==> config.mk <==
export PLATFORM = asap7
export DESIGN_NAME = chain_dp_ctrl
export DESIGN_NICKNAME = d
export VERILOG_FILES = /design/src/rtl/chain_dp_ctrl.sv
export SDC_FILE = /design/constraint.sdc
export NUM_CORES = 2
export LEC_CHECK = 0
export BUFFER_PORTS_ARGS = -buffer_cell BUFx3_ASAP7_75t_R
export CAP_MARGIN = 20
export CORE_MARGIN = 2.5
export CORE_UTILIZATION = 55
export CORNER = TC
export CTS_BUF_LIST = BUFx16f_ASAP7_75t_R
export CTS_CLUSTER_SIZE = 10
export DETAILED_ROUTE_END_ITERATION = 10
export GPL_ROUTABILITY_DRIVEN = 0
export PLACE_DENSITY = 0.81
export SKIP_CTS_REPAIR_TIMING = 1
export SLEW_MARGIN = 20
export SYNTH_ARGS = -nofsm -noshare
export SYNTH_HDL_FRONTEND = slang
export SYNTH_SLANG_ARGS = --single-unit
==> constraint.sdc <==
# times in ps, capacitances in fF
create_clock -name clk -period 2910 [get_ports clk]
set_clock_uncertainty 15 [all_clocks]
set_input_delay 0 -clock clk [delete_from_list [all_inputs] [get_ports clk]]
set_output_delay 0 -clock clk [all_outputs]
set_load 5 [all_outputs]
==> src/rtl/chain_dp_ctrl.sv <==
// Matrix-chain-multiplication DP sequencer: walks chain length, row and split,
// reads partial costs from the solution matrix and writes back min cost and split.
module chain_dp_ctrl #(
  parameter int MAXN = 30,
  parameter int PW   = 16
) (
  input  logic          clk,
  input  logic          rst,
  input  logic          dim_we,
  input  logic [7:0]    dim_addr,
  input  logic [PW-1:0] dim_data,
  input  logic          start,
  input  logic [7:0]    n,
  output logic          rw,
  output logic [7:0]    iw,
  output logic [7:0]    jw,
  output logic [31:0]   min,
  output logic [31:0]   k,
  output logic [7:0]    ir,
  output logic [7:0]    jr,
  output logic [7:0]    kr,
  output logic          out,
  input  logic [31:0]   mik,
  input  logic [31:0]   mkj1,
  output logic          busy,
  output logic          done,
  output logic          err,
  output logic [31:0]   result
);

  localparam int AW = $clog2(MAXN + 1);
  localparam logic [7:0] MAXN8 = 8'(MAXN);

  typedef enum logic [2:0] {IDLE, INIT, SETUP, RD_A, RD_B, CALC, WRITE, DONE} state_t;

  state_t        state, state_nx;
  logic [PW-1:0] p [0:MAXN];
  logic [7:0]    nlen, nlen_nx, i, i_nx, j, j_nx, ks, ks_nx, len, len_nx, bk, bk_nx;
  logic [31:0]   best, best_nx, a, a_nx;
  logic          rw_nx, busy_nx, done_nx, err_nx;
  logic [7:0]    iw_nx, jw_nx, ir_nx, jr_nx, kr_nx;
  logic [31:0]   min_nx, k_nx, result_nx;
  logic [7:0]    k1, j1;
  logic [63:0]   prod, sum;
  logic [31:0]   cost;

  assign out = 1'b0;

  always_ff @(posedge clk or posedge rst) begin
    if (rst) begin
      for (int x = 0; x <= MAXN; x++) p[x] <= '0;
    end else if (dim_we && !busy && dim_addr <= MAXN8) begin
      p[dim_addr[AW-1:0]] <= dim_data;
    end
  end

  // Split cost: 64-bit unsigned sum, saturated to 32 bits.
  always_comb begin
    k1   = ks + 8'd1;
    j1   = j + 8'd1;
    prod = 64'(p[i[AW-1:0]]) * 64'(p[k1[AW-1:0]]) * 64'(p[j1[AW-1:0]]);
    sum  = 64'(a) + 64'(mkj1) + prod;
    cost = (sum[63:32] != 32'd0) ? 32'hFFFF_FFFF : sum[31:0];
  end

  always_ff @(posedge clk or posedge rst) begin
    if (rst) begin
      state  <= IDLE;
      nlen   <= '0;
      i      <= '0;
      j      <= '0;
      ks     <= '0;
      len    <= '0;
      bk     <= '0;
      best   <= '0;
      a      <= '0;
      rw     <= 1'b0;
      iw     <= '0;
      jw     <= '0;
      min    <= '0;
      k      <= '0;
      ir     <= '0;
      jr     <= '0;
      kr     <= '0;
      busy   <= 1'b0;
      done   <= 1'b0;
      err    <= 1'b0;
      result <= '0;
    end else begin
      state  <= state_nx;
      nlen   <= nlen_nx;
      i      <= i_nx;
      j      <= j_nx;
      ks     <= ks_nx;
      len    <= len_nx;
      bk     <= bk_nx;
      best   <= best_nx;
      a      <= a_nx;
      rw     <= rw_nx;
      iw     <= iw_nx;
      jw     <= jw_nx;
      min    <= min_nx;
      k      <= k_nx;
      ir     <= ir_nx;
      jr     <= jr_nx;
      kr     <= kr_nx;
      busy   <= busy_nx;
      done   <= done_nx;
      err    <= err_nx;
      result <= result_nx;
    end
  end

  // Outputs are registered: each state's matrix action appears on the edge that leaves it.
  always_comb begin
    state_nx  = state;
    nlen_nx   = nlen;
    i_nx      = i;
    j_nx      = j;
    ks_nx     = ks;
    len_nx    = len;
    bk_nx     = bk;
    best_nx   = best;
    a_nx      = a;
    rw_nx     = 1'b0;
    iw_nx     = iw;
    jw_nx     = jw;
    min_nx    = min;
    k_nx      = k;
    ir_nx     = ir;
    jr_nx     = jr;
    kr_nx     = kr;
    busy_nx   = busy;
    done_nx   = 1'b0;
    err_nx    = err;
    result_nx = result;
    case (state)
      IDLE: begin
        if (start) begin
          nlen_nx = n;
          if (n == 8'd0 || n > MAXN8) begin
            err_nx   = 1'b1;
            state_nx = DONE;
          end else begin
            err_nx   = 1'b0;
            busy_nx  = 1'b1;
            i_nx     = '0;
            state_nx = INIT;
          end
        end
      end
      INIT: begin
        rw_nx  = 1'b1;
        iw_nx  = i;
        jw_nx  = i;
        min_nx = '0;
        k_nx   = '0;
        if (i == nlen - 8'd1) begin
          if (nlen == 8'd1) begin
            result_nx = '0;
            state_nx  = DONE;
          end else begin
            len_nx   = 8'd2;
            i_nx     = '0;
            state_nx = SETUP;
          end
        end else begin
          i_nx = i + 8'd1;
        end
      end
      SETUP: begin
        j_nx     = i + len - 8'd1;
        best_nx  = 32'hFFFF_FFFF;
        bk_nx    = i;
        ks_nx    = i;
        state_nx = RD_A;
      end
      RD_A: begin
        ir_nx    = i;
        kr_nx    = ks;
        state_nx = RD_B;
      end
      RD_B: begin
        kr_nx    = k1;
        jr_nx    = j;
        a_nx     = mik;
        state_nx = CALC;
      end
      CALC: begin
        if (cost < best) begin
          best_nx = cost;
          bk_nx   = ks;
        end
        if (k1 < j) begin
          ks_nx    = k1;
          state_nx = RD_A;
        end else begin
          state_nx = WRITE;
        end
      end
      WRITE: begin
        rw_nx  = 1'b1;
        iw_nx  = i;
        jw_nx  = j;
        min_nx = best;
        k_nx   = {24'd0, bk};
        if (i == 8'd0 && j == nlen - 8'd1) begin
          result_nx = best;
          state_nx  = DONE;
        end else if (i + len < nlen) begin
          i_nx     = i + 8'd1;
          state_nx = SETUP;
        end else begin
          len_nx   = len + 8'd1;
          i_nx     = '0;
          state_nx = SETUP;
        end
      end
      DONE: begin
        done_nx  = 1'b1;
        busy_nx  = 1'b0;
        state_nx = IDLE;
      end
      default: state_nx = IDLE;
    endcase
  end

endmodule

Word-level counts from Yosys, hierarchy flattened --
Index checks and enable logic that the tools add are counted.
Word-level totals: output and inout port bits 141, bits in latches 0, flip-flop bits (word level) 751, RAM bits 0, bits in read-only memories 0, word-level logic and storage cells 174, memories 0, input port bits 100
Cells by class: eq/ne operators 21, muxes and demuxes 52, reduce and logical (&&, ||, !) cells 24, $add $sub $neg 9, $lt $le $gt $ge 10, bitwise operators 4, divide/modulo/power cells 0, shift-type cells 0, multipliers 2
Operator list (number):
- $bwmux W496 | 1
- $pmux W32 S2 | 4
- $bmux W16 S5 | 3
- $mux W32 | 5
- $mux W16 | 7
- $mux W8 | 12
- $demux W16 S5 | 1
- $pmux W8 S2 | 5
- $add A33 B48 Y49 | 1
- $mul A32 B16 Y48 | 1
- $add A32 B32 Y33 | 1
- $lt A32 B32 Y1 | 1
- $mul A16 B16 Y32 | 1
- $reduce_bool A32 Y1 | 1
- $add A8 B1 Y8 const B | 3
- $ge A6 B6 Y1 const B | 4
- $not A5 Y6 | 4
- $pmux W3 S8 | 1
- $pmux W8 S3 | 1
- $ne A2 B2 Y1 const B | 10
- $mux W3 | 6
- $eq A8 B8 Y1 | 2
- $logic_not A8 Y1 | 2
- $lt A8 B8 Y1 | 2
- 24 further kinds | 43

Logic depth before layout (Yosys ltp) --
depth in word-level cells 13, depth in mapped cells 77, mapped depth without buffers 65

Worst setup path after synthesis --
No wires, ideal clock.
path kind register -> register, start point register ks[1], end point register bk[0], data required time 2867.1 ps, period minus slack after synthesis 2492.5 ps, arrival time 2449.7 ps, cell stages (with the launch flop) 73, path buffers 12, library setup time 27.9 ps, path slack 417.5 ps, cells stage by stage DFFASRHQNx1 BUFx3 BUFx4f BUFx3 BUFx3 BUFx2 BUFx2 BUFx2 BUFx2 BUFx2 OA211x2 OR3x1 AND3x1 OR3x1 AND2x2 BUFx2 NAND2x1 FAx1 [37 not listed] OA211x2 OA21x2 OA21x2 XOR2x2 NAND3x1 OR4x1 OR5x1 OR4x1 OR4x1 OR4x1 XNOR2x2 AND4x2 AND3x1 AOI211x1 OA211x2 BUFx3 OR3x1 OAI21x1
On the way: longest elaborated chain between the ends 13
RTL lines:
- start, declared | RTL line 38 | logic [7:0] nlen, nlen_nx, i, i_nx, j, j_nx, ks, ks_nx, len, len_nx, bk, bk_nx;
- start signal, assigned | RTL line 94 | ks <= ks_nx;
- $add A8 B1 Y8 (*) | RTL line 59 | k1 = ks + 8'd1;
- $not A5 Y6 (not written as such) (*) | RTL line 61 | prod = 64'(p[i[AW-1:0]]) * 64'(p[k1[AW-1:0]]) * 64'(p[j1[AW-1:0]]);
- $bmux W16 S5 (*) | RTL line 61
- $mux W16 (not written as such) (*) (2 in series) | RTL line 61
- $mul A16 B16 Y32 (*) | RTL line 61
- $mul A32 B16 Y48 (*) | RTL line 61
- $add A33 B48 Y49 (*) | RTL line 62 | sum = 64'(a) + 64'(mkj1) + prod;
- $reduce_bool A32 Y1 | RTL line 63 | cost = (sum[63:32] != 32'd0) ? 32'hFFFF_FFFF : sum[31:0];
- $mux W32 (*) | RTL line 63
- $lt A32 B32 Y1 (*) | RTL line 190 | if (cost < best) begin
- $ne A2 B2 Y1 (no line) (*)
- $reduce_and A2 Y1 (no line) (*)
- end signal, assigned | RTL line 96 | bk <= bk_nx;
- end, declared | RTL line 38
Mark *: on every way between the ends. The rest lies on a longest branch, timed or not. The select of a mux whose other input is x is not followed. A chain may end at the register's enable or synchronous reset.

Final worst setup path --
start point register ks[1], end point register best[5]
On the way: longest elaborated chain between the ends 13, elaborated cells between the ends (all ways) 15, classes of those cells add/sub (2); mul (2); order compare (1); eq/ne (1); mux (6); bitwise (1); reduce/logical (2)
RTL lines:
- $add A8 B1 Y8 (*) | RTL line 59
- $not A5 Y6 (not written as such) (*) | RTL line 61
- $bmux W16 S5 (*) | RTL line 61
- $mux W16 (not written as such) (*) (2 in series) | RTL line 61
- $mul A16 B16 Y32 (*) | RTL line 61
- $mul A32 B16 Y48 (*) | RTL line 61
- $add A33 B48 Y49 (*) | RTL line 62
- $reduce_bool A32 Y1 | RTL line 63
- $mux W32 (*) | RTL line 63
- $lt A32 B32 Y1 | RTL line 190
- $ne A2 B2 Y1 (no line)
- $reduce_and A2 Y1 (no line)
- end signal, assigned | RTL line 97 | best <= best_nx;
- end, declared | RTL line 39 | logic [31:0] best, best_nx, a, a_nx;
Marks and branches as above.

==> summary.txt <==
Status
  – Status: finished with violations
  – Violated checks: max-slew violations

STA
  – RSZ-0062 raised after global routing: no
  – Max-slew violations: 17
  – Worst slew margin: -4.395%
  – Final hold vios: 0
  – Tmin final: 2806 ps
  – F_max: 356.4 MHz
  – Worst Tran Pin Value: 334.1 ps
  – Final period util: 96.42%
  – Setup TNS: 0 ps
  – Final setup viols: 0

Job
  – Max-cap viol count: 0

Global routing
  – Vias in the first global route: 77040
  – M2 Use GR: 32.05%
  – M4 Use GR: 5.762%
  – First-pass GRT wire length: between 40 and 50 mm
  – GRT overflow: 0
  – M3 Usage GRT: 29.98%
  – Largest net degree at the start of global routing: 133
  – Grt peak-use layer: M2
  – Gr usage total: 14.61%

Die
  – Die X: 49.74 um
  – Die area: around 2500 um2
  – Ports: 241
  – Standard-cell row count: roughly 160
  – DIE HEIGHT: approximately 50 um
  – Starting Density: 55.68%
  – Core region area: ~2000 um2

Route
  – Wire per inst: 3.027 um
  – M2 Routed Length: 8.531 mm
  – Drt drc: 0
  – Via count: 88990
  – DRT Pass-1 Iters: 5
  – Routed wl M3: 15.59 mm
  – Vias per cell: 8.511
  – Routed M4 length: 6.185 mm
  – Iteration-0 DRC Markers: 2740
  – WL final: 31.65 mm
  – Post-route ant nets: 0

Clocking
  – Clk buf depth: 3
  – Clock Pin Slew Worst Setup and Hold Paths: 11 ps
  – Htree depth: 3
  – CTS tree: built
  – CTS sink cnt: 727
  – Num CTS Buffers: 82
  – Clock insertion delay at the later pin of the skew report: 104 ps
  – Root Driver: BUFx16f

Setup path
  – Critical Path AT: 2863 ps
  – CP endpoint kind: register
  – RR Startpoint: ks[1]
  – CP Data Required Time: 2967 ps
  – Crit Path Max Fanout: 107
  – Critical path origin: ks[1]
  – R2R depth: 63
  – Setup CP Type: register to register
  – Delay of the slowest critical-path stage: 125 ps
  – Most numerous cell on the critical path: FAx1
  – CP max-delay cell: OR4x1
  – Startpoint types: register

Synthesis
  – Simple-gate share of the synthesized area: 24.19%
  – Synth unique cells: a little under 50
  – Syn Std Cell Area: about 1100 um2
  – Post-synthesis xor/xnor area fraction: 4.952%
  – Adder-cell share of the synthesized area: 13.49%
  – Most frequent cell after synthesis: INVx1
  – Yosys warning count: 1
  – Commonest register cell after synthesis: DFFASRHQNx1
  – Area contributors post-synth: DFFASRHQNx1, FAx1, NAND2x1, OA211x2, OA21x2
  – Synth top area share: approximately a quarter
  – Largest area contributor in the netlist: DFFASRHQNx1
  – Compound-cell area share of the yosys netlist: 21.52%
  – Main combinational cell family by area after synthesis: simple AND/OR/NAND/NOR gates
  – Syn Inst Count: 9263
  – Number of synthesized register bits: just over 700
  – Avg Cell Area, Syn: 0.1189 um2
  – Post-synthesis sequential area ratio: 25.03%
  – Asr flop ratio synth: 100.0%
  – Commonest cells post-synth: INVx1, NAND2x1, DFFASRHQNx1

Cells and area
  – Synth-to-layout area growth: 7.210%
  – Fillers: 9398
  – Layout Nets: 10800
  – FF+latch area: 275.6 um2
  – Share of cells above drive strength 1: 32.94%
  – Multi-input gate area: 706.3 um2
  – Ant diodes: 0

Worst hold path
  – Depth of the worst hold-timing path: 5
  – Min-delay src: dim_data[10]
  – Worst min-delay path class: input pin to register

Place
  – Port bufs: 215
  – Hpwl dp: 21.55 mm
-- worst max-delay path: cells and delay by family (launching register included) --
kind | cells | cell delay [ps]
flops | 1 | 121
xor+xnor | 3 | 153
buf+inv | 14 | 403
compound gates | 11 | 373
fa+ha+maj | 16 | 829
simple gates | 19 | 746
-- kinds of logic after synthesis --
| group | after synthesis |
|---|---|
| simple gates | 3009 |
| buf+inv | 2224 |
| compound gates | 2197 |
| fa+ha+maj | 764 |
| flops | 727 |
| xor+xnor | 340 |
| other cells | 2 |
-- through the flow --
step | hold WS, ps | area (um2) | instances | setup slack (ps) | util, %
finish | 0.9730 | 1180 | 10460 | 104.3 | 59.70
global route | 0.7733 | 1180 | 10460 | 41.87 | 59.70
CTS | -108.3 | 1152 | 10110 | 178.9 | 58.26
detailed placement | 11.19 | 1123 | 10020 | 197.1 | 56.77
global placement | 11.14 | 1123 | 10020 | 226.3 | 56.77
floorplan | -9.133 | 1134 | 10010 | 417.5 | -
-- layer usage --
layer	vias to the layer above	share of wire [%]
M7	-	0.041
M2	48650	27
M1	29290	-
M3	10000	49
M4	1011	20
M6	2	0.063
M5	30	4.2
-- path summary, 6_finish.rpt --
kind / endpoint / slack (ps)
setup / recovery: best[5] / 104
hold / removal: p[74] / 1
setup reg to reg: best[5] / 104
hold reg to reg: k[7] / 39
max in group asynchronous: a[29] / 2525
min in group asynchronous: p[217] / 5
-- flip-flops by register name (all words and copies together), names as in the netlist, 3 cells and up --
| register | cells |
|---|---|
| jr | 8 |
| min | 32 |
| j | 8 |
| a | 32 |
| p | 496 |
| iw | 8 |
| ir | 8 |
| result | 32 |
| best | 32 |
| bk | 8 |
| i | 8 |
| state | 3 |
| len | 8 |
| jw | 8 |
| kr | 8 |
| ks | 8 |
| nlen | 8 |
| k | 8 |
-- cell usage in the layout, fill, tap and decap left out, types with 482 or more instances in the layout --
cell,synthesis,layout
AND2x2,571,571
AO21x1,529,529
DFFASRHQNx1,727,727
FAx1,663,663
INVx1,1500,1493
NAND2x1,1356,1356
OA211x2,710,710
OA21x2,693,693
OR3x1,482,482
TIEHIx1,1,727
-- cell type report --
class                      instances  area share [%]
multi-input combinational       6310           59.83
inverter                        1500           5.575
timing repair buffer             665           4.947
tap                              411           1.015
clock buffer                      83           2.255
clock inverter                     8          0.2408
sequential                       727           23.35
tie                              752           2.786
Power is left out: the tool's default activity adds up to more than one toggle a clock period on the data nets, which glitch-free logic cannot reach.
